--- config.mk ---
export PLATFORM = asap7
export DESIGN_NAME = adaptive_traffic_controller
export DESIGN_NICKNAME = d
export VERILOG_FILES = /design/src/rtl/traffic_pkg.sv /design/src/rtl/phase_timer.sv /design/src/rtl/adaptive_traffic_controller.sv
export SDC_FILE = /design/constraint.sdc
export NUM_CORES = 1
export LEC_CHECK = 0
export ABC_AREA = 1
export CAP_MARGIN = 15
export CELL_PAD_IN_SITES_DETAIL_PLACEMENT = 0
export CELL_PAD_IN_SITES_GLOBAL_PLACEMENT = 2
export CORE_AREA = 1 1 9.3 13.5
export CORNER = BC
export DETAILED_ROUTE_END_ITERATION = 8
export DIE_AREA = 0 0 10.3 14.5
export DONT_BUFFER_PORTS = 1
export PLACE_DENSITY = 0.9
export SETUP_SLACK_MARGIN = 5.0
export SLEW_MARGIN = 20
export SYNTH_ARGS = -nofsm -noshare
export SYNTH_HDL_FRONTEND = slang
export SYNTH_HIERARCHICAL = 1
export SYNTH_MINIMUM_KEEP_SIZE = 0
export SYNTH_SLANG_ARGS = --single-unit
--- constraint.sdc ---
# times in ps, capacitances in fF
create_clock -name clk -period 680 [get_ports clk]
set_input_delay 34 -clock clk [delete_from_list [all_inputs] [get_ports clk]]
set_output_delay 34 -clock clk [all_outputs]
set_load 5 [all_outputs]
--- src/rtl/traffic_pkg.sv ---
// traffic_pkg: phase encoding, lamp bit order and helpers shared by the traffic controller
package traffic_pkg;
  typedef enum logic [1:0] {PH_ALL_RED = 2'd0, PH_GREEN = 2'd1, PH_YELLOW = 2'd2} phase_e;
  typedef struct packed {
    logic red;
    logic yellow;
    logic straight;
    logic right;
  } lamp_t;
  localparam lamp_t LAMP_RED = lamp_t'(4'b1000);
  function automatic lamp_t lamp_of(phase_e ph, logic right);
    return (ph == PH_GREEN) ? lamp_t'({3'b001, right}) : (ph == PH_YELLOW) ? lamp_t'(4'b0100) : LAMP_RED;
  endfunction
  function automatic int max3(int a, int b, int c);
    return (a > b) ? ((a > c) ? a : c) : ((b > c) ? b : c);
  endfunction
endpackage

--- src/rtl/phase_timer.sv ---
// phase_timer: down-counter that flags the last cycle of a loaded phase length
module phase_timer #(
  parameter int W = 8,
  parameter int RST_VAL = 0
) (
  input  logic         clk,
  input  logic         reset,
  input  logic         load,
  input  logic [W-1:0] load_value,
  input  logic         hold,
  output logic         timeout
);
  logic [W-1:0] cnt_q, cnt_d;
  always_comb cnt_d = load ? load_value : (hold || cnt_q == '0) ? cnt_q : cnt_q - 1'b1;
  always_ff @(posedge clk or negedge reset)
    if (!reset) cnt_q <= W'(RST_VAL);
    else cnt_q <= cnt_d;
  assign timeout = cnt_q <= W'(1);
endmodule

--- src/rtl/adaptive_traffic_controller.sv ---
// adaptive_traffic_controller: sensor-scaled green, gap-out and emergency preemption for NUM_DIR approaches
module adaptive_traffic_controller
  import traffic_pkg::*;
#(
  parameter int NUM_DIR     = 4,
  parameter int SENS_W      = 2,
  parameter int BASE_GREEN  = 20,
  parameter int STEP_GREEN  = 10,
  parameter int MIN_GREEN   = 10,
  parameter int RIGHT_TIME  = 8,
  parameter int YELLOW_TIME = 5,
  parameter int ALLRED_TIME = 3
) (
  input  logic                        clk,
  input  logic                        reset,
  input  logic [NUM_DIR*SENS_W-1:0]   sensor,
  input  logic [NUM_DIR-1:0]          emerg_req,
  output logic [NUM_DIR-1:0]          light_red,
  output logic [NUM_DIR-1:0]          light_yellow,
  output logic [NUM_DIR-1:0]          light_green_straight,
  output logic [NUM_DIR-1:0]          light_green_right,
  output logic [$clog2(NUM_DIR)-1:0]  active_dir,
  output logic [1:0]                  phase,
  output logic                        emerg_active
);
  localparam int DW = $clog2(NUM_DIR);
  localparam int GMAX = BASE_GREEN + (2**SENS_W - 1) * STEP_GREEN;
  localparam int TW = $clog2(max3(GMAX, YELLOW_TIME, ALLRED_TIME) + 1);
  localparam int AW = $clog2(MIN_GREEN + 2);
  localparam int RW = $clog2(RIGHT_TIME + 2);
  phase_e phase_q, phase_d;
  logic [DW-1:0] dir_q, dir_d, sel_dir, em_dir;
  logic [SENS_W-1:0] sel_lvl, entry_lvl;
  logic em_q, em_d, em_any, own_idle, other_busy, other_em, gap_ok;
  logic [AW-1:0] age_q, age_d;
  logic [RW-1:0] rleft_q, rleft_d;
  logic [NUM_DIR-1:0] red_q, red_d, yellow_q, yellow_d, straight_q, straight_d, right_q, right_d;
  logic load, hold, timeout;
  logic [TW-1:0] load_val, glen;
  phase_timer #(.W(TW), .RST_VAL(ALLRED_TIME)) u_timer (
    .clk(clk), .reset(reset), .load(load), .load_value(load_val), .hold(hold), .timeout(timeout)
  );
  // Round-robin search from the next direction; the active one is tried last
  always_comb begin
    sel_dir = (dir_q == DW'(NUM_DIR - 1)) ? '0 : dir_q + 1'b1;
    sel_lvl = '0;
    for (int i = NUM_DIR; i >= 1; i--)
      if (sensor[((int'(dir_q) + i) % NUM_DIR) * SENS_W +: SENS_W] != '0) begin
        sel_dir = DW'((int'(dir_q) + i) % NUM_DIR);
        sel_lvl = sensor[((int'(dir_q) + i) % NUM_DIR) * SENS_W +: SENS_W];
      end
    em_dir = '0;
    for (int i = NUM_DIR - 1; i >= 0; i--)
      if (emerg_req[i]) em_dir = DW'(i);
    other_busy = 1'b0;
    for (int i = 0; i < NUM_DIR; i++)
      if (DW'(i) != dir_q && sensor[i*SENS_W +: SENS_W] != '0) other_busy = 1'b1;
  end
  assign em_any    = |emerg_req;
  assign entry_lvl = em_any ? sensor[em_dir*SENS_W +: SENS_W] : sel_lvl;
  assign glen      = TW'(BASE_GREEN + int'(entry_lvl) * STEP_GREEN);
  assign own_idle  = sensor[dir_q*SENS_W +: SENS_W] == '0;
  assign other_em  = |(emerg_req & ~(NUM_DIR'(1) << dir_q));
  assign gap_ok    = int'(age_q) + 1 >= MIN_GREEN;
  always_comb begin
    phase_d  = phase_q;
    dir_d    = dir_q;
    em_d     = em_q;
    age_d    = age_q;
    rleft_d  = rleft_q;
    load     = 1'b0;
    load_val = glen;
    hold     = 1'b0;
    case (phase_q)
      PH_ALL_RED: if (timeout) begin
        phase_d = PH_GREEN;
        dir_d   = em_any ? em_dir : sel_dir;
        em_d    = em_any;
        load    = 1'b1;
        age_d   = '0;
        rleft_d = RW'((int'(glen) < RIGHT_TIME) ? int'(glen) : RIGHT_TIME);
      end
      PH_GREEN: begin
        hold    = em_q;
        age_d   = (int'(age_q) < MIN_GREEN) ? age_q + 1'b1 : age_q;
        rleft_d = (rleft_q != '0) ? rleft_q - 1'b1 : rleft_q;
        // A preemption green ignores the timer and other requests until its own request drops
        if (em_q ? !emerg_req[dir_q] : (timeout || other_em || (gap_ok && own_idle && other_busy))) begin
          phase_d  = PH_YELLOW;
          em_d     = 1'b0;
          load     = 1'b1;
          load_val = TW'(YELLOW_TIME);
        end
      end
      PH_YELLOW: if (timeout) begin
        phase_d  = PH_ALL_RED;
        load     = 1'b1;
        load_val = TW'(ALLRED_TIME);
      end
      default: begin
        phase_d  = PH_ALL_RED;
        load     = 1'b1;
        load_val = TW'(ALLRED_TIME);
      end
    endcase
  end
  always_comb begin
    red_d      = '1;
    yellow_d   = '0;
    straight_d = '0;
    right_d    = '0;
    for (int d = 0; d < NUM_DIR; d++)
      {red_d[d], yellow_d[d], straight_d[d], right_d[d]} =
        (DW'(d) == dir_d) ? lamp_of(phase_d, rleft_d != '0) : LAMP_RED;
  end
  always_ff @(posedge clk or negedge reset)
    if (!reset) begin
      phase_q    <= PH_ALL_RED;
      dir_q      <= DW'(NUM_DIR - 1);
      em_q       <= 1'b0;
      age_q      <= '0;
      rleft_q    <= '0;
      red_q      <= '1;
      yellow_q   <= '0;
      straight_q <= '0;
      right_q    <= '0;
    end else begin
      phase_q    <= phase_d;
      dir_q      <= dir_d;
      em_q       <= em_d;
      age_q      <= age_d;
      rleft_q    <= rleft_d;
      red_q      <= red_d;
      yellow_q   <= yellow_d;
      straight_q <= straight_d;
      right_q    <= right_d;
    end
  assign light_red            = red_q;
  assign light_yellow         = yellow_q;
  assign light_green_straight = straight_q;
  assign light_green_right    = right_q;
  assign active_dir           = dir_q;
  assign phase                = phase_q;
  assign emerg_active         = em_q;
endmodule

==> metrics.log, run 1 <==
[metrics] status: finished clean
[metrics] upper clock frequency limit: 2730 MHz
[metrics] sequential cell area fraction in the yosys report: 0.298
[metrics] clock period minus final worst setup slack: 366 ps
[metrics] area of all placed cells without fillers: 48.3 µm²
[metrics] CTS tree: done
[metrics] number of top-level design ports: 35
[metrics] Max Cap Viol: 0
[metrics] share of flip-flops with an asynchronous set or reset after synthesis: 1.00
[metrics] final-layout fill cell count: 575
[metrics] number of nets at the end of the flow: 401
[metrics] max-slew headroom at the worst pin: 0.493
[metrics] via count of the first global-routing pass: 2844
[metrics] cts bufs inserted: 5
[metrics] Max clock buf depth: 2
[metrics] First DRT Iteration DRCs: 33
[metrics] Total Negative Setup Slacks: 0 ps
[metrics] top cells by area in the synthesized netlist: DFFASRHQNx1 (30%), OAI21x1 (8.1%), NOR2x1 (8.0%)
[metrics] Setup Buffers After CTS: 0
[metrics] synthesized instance count: 355
[metrics] top cell type by total area after synthesis: DFFASRHQNx1
[metrics] DR vias: 2829
[metrics] DRC violations left: 0
[metrics] worst reg2reg setup slack: 314 ps
[metrics] worst hold path class: input port to async pin
[metrics] Unique masters post-synth: 35
[metrics] Num Clock Sinks: 35
[metrics] most used standard cells in the synthesized netlist: INVx1 (57), NOR2x1 (41), NAND2x1 (36)
[metrics] initial standard-cell utilization of the core: 0.434
[metrics] Post-Synthesis Cell Area: 44.6 µm²
[metrics] number of H-tree levels: 2
[metrics] largest net degree at the start of global routing: 36
[metrics] count of final hold-check violations: 0
[metrics] total power draw: 682 µW
[metrics] number of synthesized register bits: 35
[metrics] reg2reg start: active_dir[0]
[metrics] ratio of final minimum period to clock period: 0.539
[metrics] syn_area_per_cell: 0.126 µm²
[metrics] Total Routed Length: 814 µm
[metrics] detailed-routing iteration count for the pre-antenna-repair pass: 3
[metrics] crit path kind: flop to flop
[metrics] startpoint kind of the worst setup timing path: flop
[metrics] post-synth top area share: 0.298
[metrics] Clk Latency, worst-skew pair: 42 ps
[metrics] P&R area growth vs syn: 8.48%
[metrics] maximum resistive drop on vdd: 3120 µV
[metrics] floorplan row count: 46
[metrics] global-route wire length before repair: 1.35 mm
[metrics] wire length on M2: 244 µm
[metrics] GR Overflow Total: 0
[metrics] number of antenna repair diodes: 0
[metrics] cell with the most instances after synthesis: INVx1
[metrics] clock slew seen by the registers of the worst setup and hold paths: 17 ps
[metrics] core box area: 103 µm²
[metrics] category of the worst setup path capture point: flop
[metrics] die boundary height: 14.5 µm
[metrics] number of max-slew violations in the final report: 0
[metrics] Tightest Pin Transition: 162 ps
[metrics] leading register cell type out of synthesis: DFFASRHQNx1
[metrics] post-place instance area: 47.4 µm²
[metrics] via count normalized by instance count: 5.89
[metrics] Worst Reg2Reg Path Length in Cells: 12
[metrics] total of warnings raised by yosys: 33
[metrics] Overall Global Routing Usage: 0.0701
[metrics] RSZ-0062 raised after global routing: false
[metrics] crit-path max FO: 19
[metrics] maximum clock skew at final layout: 2.81 ps
[metrics] final setup violation count: 0
[metrics] clk root buf: BUFx4
[metrics] half-perimeter wire length after detailed placement: 682 µm
[metrics] horizontal die dimension: 10.3 µm
[metrics] Pwr per Cell Area: 14100 nW/µm²
[metrics] RD Place Congestion: 0.552
[metrics] quantity of I/O buffers inserted on ports: 0
[metrics] area of the die: 149 µm²
[metrics] Critical R2R Capture: u_timer/cnt_q[1]
[metrics] required time reported for the critical path endpoint: 709 ps
[metrics] remaining antenna violation count after routing: 0
[metrics] leakage power total: 0.0236 µW
[metrics] WL per Instance: 1.70 µm
[metrics] worst endpoint data arrival time: 395 ps
[metrics] routed wl M4: 46 µm
[metrics] M3 layer wire length in the routed design: 488 µm
[metrics] ratio of cells with drive above 1 in the final layout: 0.180
power breakdown:
| part | leakage (µW) | switching, µW | internal, µW |
|---|---|---|---|
| Sequential | 0.00389 | 43.5 | 110 |
| Combinational | 0.0190 | 307 | 165 |
| Clock | 0.000718 | 27.2 | 30.2 |
| Total | 0.0236 | 378 | 305 |
critical path, cell delays in order (launching register included):
cell         delay, ps
DFFASRHQNx1        106
INVx8               34
NAND2x1             17
AOI21x1             12
NOR2x1              25
NAND2x2             22
OAI21x1              9
NAND2x1             14
AOI22x1             23
INVx1               41
AO21x1              22
NOR2x1              12
NOR2x2               9
worst max-delay path by stage:
stage,cells past startpoint,startpoint,to
after floorplan,13,active_dir[0],u_timer/cnt_q[1]
after global placement,12,active_dir[0],u_timer/cnt_q[1]
after detailed placement,12,active_dir[0],u_timer/cnt_q[1]
after CTS,12,active_dir[0],u_timer/cnt_q[1]
after global routing,12,active_dir[0],u_timer/cnt_q[1]
final,12,active_dir[0],u_timer/cnt_q[1]
area by class of cell:
| cell class | instances | area, µm² | area share |
|---|---|---|---|
| clock inverters | 1 | 0.0875 | 0.00181 |
| multi-input cells | 245 | 26.9 | 0.556 |
| clock buffers | 7 | 0.816 | 0.0169 |
| repair buffers | 1 | 0.0729 | 0.00151 |
| well taps | 92 | 2.68 | 0.0555 |
| tie cells | 35 | 1.53 | 0.0317 |
| flip-flops and latches | 35 | 13.3 | 0.275 |
| inverters | 64 | 3.00 | 0.0621 |
registers in the layout (all words and copies together) (netlist names):
register and flops:
phase 2, u_timer/cnt_q 6, light_green_straight 4, age_q 4, light_green_right 4, active_dir 2
emerg_active 1, light_yellow 4, rleft_q 4, light_red 4
per-stage QoR:
step                worst slack (ps)  utilization  std cells  hold slack (ps)
finish                           314        0.471        480             11.7
global route                     302        0.471        480             13.2
CTS                              316        0.471        480             14.4
detailed placement               319        0.461        471             17.4
global placement                 322        0.461        471             17.6
floorplan                        405            -        388             8.21
repair_timing:
item | in CTS | in global routing
endpoints found under the hold margin | 35 | 0
hold buffers | 1 | 0
gates resized for setup | 0 | 0
layout by cell type, fill, tap and decap left out, drive strengths merged:
master / n
NAND3: 7
NOR2: 46
NOR3: 12
TIEHI: 35
OA211: 1
AO22: 4
OAI21: 31
INV: 65
AO32: 1
DFFASRHQN: 35
AO21: 14
NAND2: 48
OAI22: 4
AND4: 2
AND3: 9
OA22: 1
AOI22: 1
AOI21: 30
OR2: 1
OA21: 11
XNOR2: 2
BUF: 8
AND2: 16
XOR2: 4
logic make-up after synthesis:
family	after synthesis	share of synthesized area
XOR/XNOR	6	0.0216
AND/OR/NAND/NOR	141	0.332
AO/OA/AOI/OAI	98	0.249
buffers and inverters	73	0.0972
flip-flops	35	0.298
other	2	0.00196
layer usage:
metal	up-vias	GRT usage	share of wire
M1	1161	-	-
M2	1548	0.115	0.30
M3	92	0.178	0.60
M4	28	0.0171	0.057
M5	0	0.0232	0.043
M6	0	0	0
M7	-	0	0
Note: power is estimated with default switching activity, not from simulation.
==> run 2, diff against run 1 <==
- CORE_AREA: 1 1 9.3 13.5 -> 1 1 9.6 14
- DIE_AREA: 0 0 10.3 14.5 -> 0 0 10.6 15
- PLACE_DENSITY: 0.9 -> 0.85
- clock period: 680 -> 360 ps (I/O delays scaled with it)
==> metrics.log, run 2 (synthesized netlist as in run 1, its figures left out) <==
[metrics] status: finished clean
[metrics] GR Overflow Total: 0 (unchanged)
[metrics] RD Place Congestion: 0.540 (-2.2%)
[metrics] First DRT Iteration DRCs: 25 (-24%)
[metrics] remaining antenna violation count after routing: 0 (unchanged)
[metrics] crit-path max FO: 13 (-6)
[metrics] multi-input combinational cell area: 26.9 µm² (unchanged)
[metrics] largest net degree at the start of global routing: 36 (unchanged)
[metrics] final setup violation count: 0 (unchanged)
[metrics] via count normalized by instance count: 5.95 (+0.93%)
[metrics] detailed-routing iteration count for the pre-antenna-repair pass: 2 (-1)
[metrics] Worst Reg2Reg Path Length in Cells: 12 (unchanged)
[metrics] worst hold path class: input port to async pin
[metrics] ratio of cells with drive above 1 in the final layout: 0.191 (+0.0104)
[metrics] required time reported for the critical path endpoint: 389 ps (-320 ps)
[metrics] maximum resistive drop on vdd: 4350 µV (+40%)
[metrics] CTS tree: done
[metrics] quantity of I/O buffers inserted on ports: 0 (unchanged)
[metrics] M4 capacity usage during global routing: 0.0169 (-0.000147)
[metrics] WL per Instance: 1.72 µm (+1.7%)
[metrics] Clk Latency, worst-skew pair: 42 ps (about the same)
[metrics] DRC violations left: 0 (unchanged)
[metrics] area of all placed cells without fillers: 48.9 µm² (+1.1%)
[metrics] number of nets at the end of the flow: 406 (+1.2%)
[metrics] crit path kind: flop to flop
[metrics] P&R area growth vs syn: 9.72%
[metrics] global-route wire length before repair: 1.39 mm (+3.2%)
[metrics] Total Routed Length: 840 µm (+3.2%)
[metrics] clk root buf: BUFx4
[metrics] reg2reg start: active_dir[0]
[metrics] CTS-repair resized insts: 0 (unchanged)
[metrics] RSZ-0062 raised after global routing: false
[metrics] Tightest Pin Transition: 133 ps (-29.1 ps)
[metrics] max-slew headroom at the worst pin: 0.584 (+0.0908)
[metrics] most common cell after layout, fill and taps aside: INVx1
[metrics] half-perimeter wire length after detailed placement: 713 µm (+4.5%)
[metrics] upper clock frequency limit: 3050 MHz (+12%)
[metrics] Max Cap Viol: 0 (unchanged)
[metrics] fraction of M3 tracks used by global routing: 0.171 (-0.00737)
[metrics] via count of the first global-routing pass: 2842 (-0.070%)
[metrics] initial standard-cell utilization of the core: 0.412 (-0.0227)
[metrics] number of max-slew violations in the final report: 0 (unchanged)
[metrics] area of the die: 159 µm² (+6.5%)
[metrics] worst reg2reg setup slack: 32 ps (-282 ps)
[metrics] number of antenna repair diodes: 0 (unchanged)
[metrics] Setup Buffers After CTS: 0 (unchanged)
[metrics] cts bufs inserted: 5 (unchanged)
[metrics] Max clock buf depth: 2 (unchanged)
[metrics] horizontal die dimension: 10.6 µm (+2.9%)
[metrics] highest-count cells in the layout ignoring fill and taps: INVx1 (57), NOR2x1 (41), NAND2x1 (36), DFFASRHQNx1 (35), TIEHIx1 (35)
[metrics] global-route layer with the greatest usage: M3
[metrics] DR vias: 2897 (+2.4%)
[metrics] post-place instance area: 47.8 µm² (+0.99%)
[metrics] FF/Latch Area: 13.3 µm² (unchanged)
[metrics] Overall Global Routing Usage: 0.0691 (-0.00103)
[metrics] number of top-level design ports: 35 (unchanged)
[metrics] GR Layer Usage M2: 0.120 (+0.00469)
[metrics] Num Clock Sinks: 35 (unchanged)
[metrics] Pwr per Cell Area: 26600 nW/µm² (+88%)
[metrics] worst endpoint data arrival time: 357 ps (-38 ps)
[metrics] Total Negative Setup Slacks: 0 ps (unchanged)
[metrics] floorplan row count: 47 (+2.2%)
[metrics] ratio of final minimum period to clock period: 0.911 (+0.373)
[metrics] startpoint kind of the worst setup timing path: flop
[metrics] leakage power total: 0.0240 µW (+1.6%)
[metrics] count of final hold-check violations: 0 (unchanged)
[metrics] Critical R2R Capture: u_timer/cnt_q[1]
[metrics] register name with the most flops: u_timer/cnt_q
[metrics] category of the worst setup path capture point: flop
[metrics] tightest hold margin: 4.09 ps (-7.58 ps)
[metrics] number of flip-flops under the largest register name: 6 (unchanged)
[metrics] number of H-tree levels: 2 (unchanged)
[metrics] final-layout fill cell count: 614 (+6.8%)
[metrics] clock period minus final worst setup slack: 328 ps (-38.2 ps)
[metrics] core box area: 108 µm² (+5.5%)
[metrics] total power draw: 1300 µW (+90%)
[metrics] maximum clock skew at final layout: 2.56 ps (-0.246 ps)
[metrics] die boundary height: 15 µm (+3.4%)
[metrics] clock slew seen by the registers of the worst setup and hold paths: 18 ps (about the same)
run 2: cell count changes in the layout (fill, tap and decap cells not counted), sizes merged:
cell / previous run / this run
INV: 65 / 66
BUF: 8 / 12
run 2: worst max path at each step:
stage             startpoint          endpoint
2_1_floorplan  active_dir[0]  u_timer/cnt_q[1]
3_3_place_gp   active_dir[0]  u_timer/cnt_q[1]
3_5_place_dp   active_dir[0]  u_timer/cnt_q[1]
4_1_cts        active_dir[0]  u_timer/cnt_q[1]
5_1_grt        active_dir[0]  u_timer/cnt_q[1]
6_report       active_dir[0]  u_timer/cnt_q[1]
run 2: layout make-up:
cell class	count	area share
multi-input combinational	245	0.550
sequential	35	0.271
inverter	64	0.0614
tap	94	0.0561
tie	35	0.0313
clock buffer	6	0.0152
timing repair buffer	6	0.0113
clock inverter	2	0.00358
run 2: critical path, cell delays in order, from the launching register on:
cell and delay (ps):
DFFASRHQNx1 77, INVx8 26, NAND2x1 15, AOI21x1 12
NOR2x1 24, NAND2x2 22, OAI21x1 9, NAND2x1 14
AOI22x1 23, INVx1 41, AO21x1 22, NOR2x1 12
NOR2x2 8
run 2: metal layers:
metal  vias to the layer above  wire length (µm)
M3                          65               508
M6                           0                 0
M2                        1636               267
M1                        1171                 -
M4                          25                37
M7                           -                 0
M5                           0                27
run 2: repair_timing:
item | 4_1_cts | 5_1_grt
hold endpoints to repair | 35 | 0
setup endpoints to repair | 0 | 0
hold buffers | 2 | 0
run 2: stage by stage:
stage	std cells	setup slack, ps	utilization
finish	487	31.9	0.452
global route	487	19.2	0.452
CTS	487	33.0	0.452
floorplan	388	84.7	-
detailed placement	477	37.9	0.442
global placement	477	42.8	0.442
run 2: power breakdown:
group / switching [µW] / internal [µW]
registers: 59.8 / 207
logic: 603 / 318
clock network: 55.3 / 55.7
==> run 3, diff against run 2 <==
- GPL_TIMING_DRIVEN: not set -> 0
- REMOVE_ABC_BUFFERS: not set -> 1
==> metrics.log, run 3 (synthesized netlist as in run 1, its figures left out) <==
[metrics] number of top-level design ports: 35 (unchanged)
[metrics] crit path kind: flop to flop
[metrics] total power draw: 1300 µW (-0.19%)
[metrics] ratio of cells with drive above 1 in the final layout: 0.197 (+0.00613)
[metrics] Overall Global Routing Usage: 0.0648 (-0.00432)
[metrics] WL per Instance: 1.66 µm (-3.8%)
[metrics] CTS-repair resized insts: 0 (unchanged)
[metrics] number of antenna repair diodes: 0 (unchanged)
[metrics] final setup violation count: 0 (unchanged)
[metrics] worst hold path class: input port to async pin
[metrics] largest incremental delay on the critical path: 44 ps (-33 ps)
[metrics] cell with the biggest individual delay on the critical path: DFFASRHQNx1
[metrics] max-slew headroom at the worst pin: 0.626 (+0.0421)
[metrics] Num Clock Sinks: 35 (unchanged)
[metrics] floorplan row count: 47 (unchanged)
[metrics] upper clock frequency limit: 3190 MHz (+4.6%)
[metrics] area of the die: 159 µm² (unchanged)
[metrics] number of H-tree levels: 2 (unchanged)
[metrics] Worst Reg2Reg Path Length in Cells: 13 (+1)
[metrics] number of nets at the end of the flow: 409 (+0.74%)
[metrics] pre-CTS setup slack: -17.3 ps (-55.2 ps)
[metrics] worst reg2reg setup slack: 46 ps (+14 ps)
[metrics] GR Overflow Total: 0 (unchanged)
[metrics] via count normalized by instance count: 5.94 (-0.20%)
[metrics] status: finished clean
[metrics] ratio of final minimum period to clock period: 0.872 (-0.0397)
[metrics] wire length on M2: 254 µm (-4.9%)
[metrics] die boundary height: 15 µm (unchanged)
[metrics] CTS tree: done
[metrics] category of the worst setup path capture point: flop
[metrics] via count of the first global-routing pass: 2789 (-1.9%)
[metrics] global-route wire length before repair: 1.31 mm (-5.8%)
[metrics] horizontal die dimension: 10.6 µm (unchanged)
[metrics] RSZ-0062 raised after global routing: false
[metrics] leakage power total: 0.0242 µW (+0.72%)
[metrics] clk root buf: BUFx4
[metrics] Total Routed Length: 813 µm (-3.2%)
[metrics] core box area: 108 µm² (unchanged)
[metrics] crit-path max FO: 9 (-4)
[metrics] Clk Latency, worst-skew pair: 42 ps (about the same)
[metrics] Max clock buf depth: 2 (unchanged)
[metrics] DRC violations left: 0 (unchanged)
[metrics] cts bufs inserted: 5 (unchanged)
[metrics] number of max-slew violations in the final report: 0 (unchanged)
[metrics] startpoint kind of the worst setup timing path: flop
[metrics] most prevalent standard cell on the critical path: BUFx6f
[metrics] initial standard-cell utilization of the core: 0.412 (unchanged)
[metrics] remaining antenna violation count after routing: 0 (unchanged)
[metrics] clock period minus final worst setup slack: 314 ps (-14.3 ps)
[metrics] Tightest Pin Transition: 120 ps (-13.5 ps)
[metrics] maximum clock skew at final layout: 3.16 ps (+0.599 ps)
[metrics] maximum resistive drop on vdd: 3860 µV (-11%)
[metrics] critical path startpoint: active_dir[0]
[metrics] register name with the most flops: u_timer/cnt_q
[metrics] Max Cap Viol: 0 (unchanged)
[metrics] required time reported for the critical path endpoint: 388 ps (about the same)
[metrics] detailed-routing iteration count for the pre-antenna-repair pass: 3 (+1)
[metrics] DR vias: 2909 (+0.41%)
[metrics] most common cell after layout, fill and taps aside: INVx1
[metrics] reg2reg start: active_dir[0]
[metrics] routed wl M4: 35 µm (-5.4%)
[metrics] worst endpoint data arrival time: 342 ps (-15 ps)
[metrics] First DRT Iteration DRCs: 24 (-4.0%)
[metrics] RD Place Congestion: 0.529 (-2.1%)
[metrics] cell-by-cell listing of the critical path: BUFx6f > BUFx6f > BUFx6f > AND2x2 > OA211x2 > AND3x1 > OAI21x1 > NAND2x1 > AOI22x1 > INVx1 > AO21x1 > NOR2x1 > NOR2x2
[metrics] quantity of I/O buffers inserted on ports: 0 (unchanged)
[metrics] P&R area growth vs syn: 10.3%
[metrics] count of final hold-check violations: 0 (unchanged)
[metrics] M3 layer wire length in the routed design: 491 µm (-3.3%)
[metrics] Pwr per Cell Area: 26400 nW/µm² (-0.70%)
[metrics] number of flip-flops under the largest register name: 6 (unchanged)
[metrics] highest-count cells in the layout ignoring fill and taps: INVx1 (57), NOR2x1 (41), NAND2x1 (36), DFFASRHQNx1 (35), TIEHIx1 (35)
[metrics] half-perimeter wire length after detailed placement: 659 µm (-7.5%)
[metrics] Critical R2R Capture: u_timer/cnt_q[1]
[metrics] least setup slack across all paths after layout: 46.2 ps (+14.3 ps)
[metrics] largest net degree at the start of global routing: 36 (unchanged)
[metrics] clock slew seen by the registers of the worst setup and hold paths: 18 ps (about the same)
[run 3: cell types whose count changed in the layout (fill, tap and decap cells not counted), sizes merged]
cell  delta
BUF      +3
[run 3: worst max-delay path: cells and delay by family (launching register included)]
kind	cells	cell delay, ps
flip-flops	1	44
buffers and inverters	4	92
AND/OR/NAND/NOR	5	77
AO/OA/AOI/OAI	4	77
[run 3: worst max-delay path by stage]
| stage | endpoint | slack, ps | cells after the start |
|---|---|---|---|
| 6_report | u_timer/cnt_q[1] | 46 | 13 |
| 5_1_grt | u_timer/cnt_q[1] | 35 | 12 |
| 4_1_cts | u_timer/cnt_q[1] | 17 | 11 |
| 3_5_place_dp | u_timer/cnt_q[1] | -17 | 12 |
| 3_3_place_gp | u_timer/cnt_q[1] | -18 | 12 |
| 2_1_floorplan | u_timer/cnt_q[1] | 21 | 12 |
[run 3: metal layers]
layer | GRT usage | vias up | share of wire
M1 | - | 1177 | -
M2 | 0.110 | 1616 | 0.31
M3 | 0.163 | 87 | 0.60
M4 | 0.0128 | 29 | 0.043
M5 | 0.0223 | 0 | 0.038
M6 | 0 | 0 | 0
M7 | 0 | - | 0
[run 3: power by group]
part / internal, µW / switching (µW)
Clock: 39.7 / 50.7
Sequential: 207 / 54.2
Combinational: 332 / 613
[run 3: stage by stage]
stage / area (µm²) / TNS, ps / utilization / hold slack, ps / cells
finish: 49.1 / 0 / 0.454 / 8.02 / 490
global route: 49.1 / 0 / 0.454 / 8.69 / 490
CTS: 48.9 / 0 / 0.451 / 9.10 / 487
detailed placement: 47.4 / -31.9 / 0.438 / 0.939 / 473
global placement: 47.4 / -37.3 / 0.438 / 1.83 / 473
floorplan: 44.7 / 0 / - / -7.79 / 379
[run 3: what timing repair did]
action,CTS,global route
hold endpoints to repair,35,0
setup endpoints to repair,5,1
setup buffers,4,3
hold buffers,2,0
[run 3: cell type report]
cell class                 count  area (µm²)
tap                           94        2.74
timing repair buffer           9       0.991
fill                         639        59.1
sequential                    35        13.3
multi-input combinational    245        26.9
inverter                      64        3.00
clock inverter                 2       0.146
clock buffer                   6       0.583
tie                           35        1.53
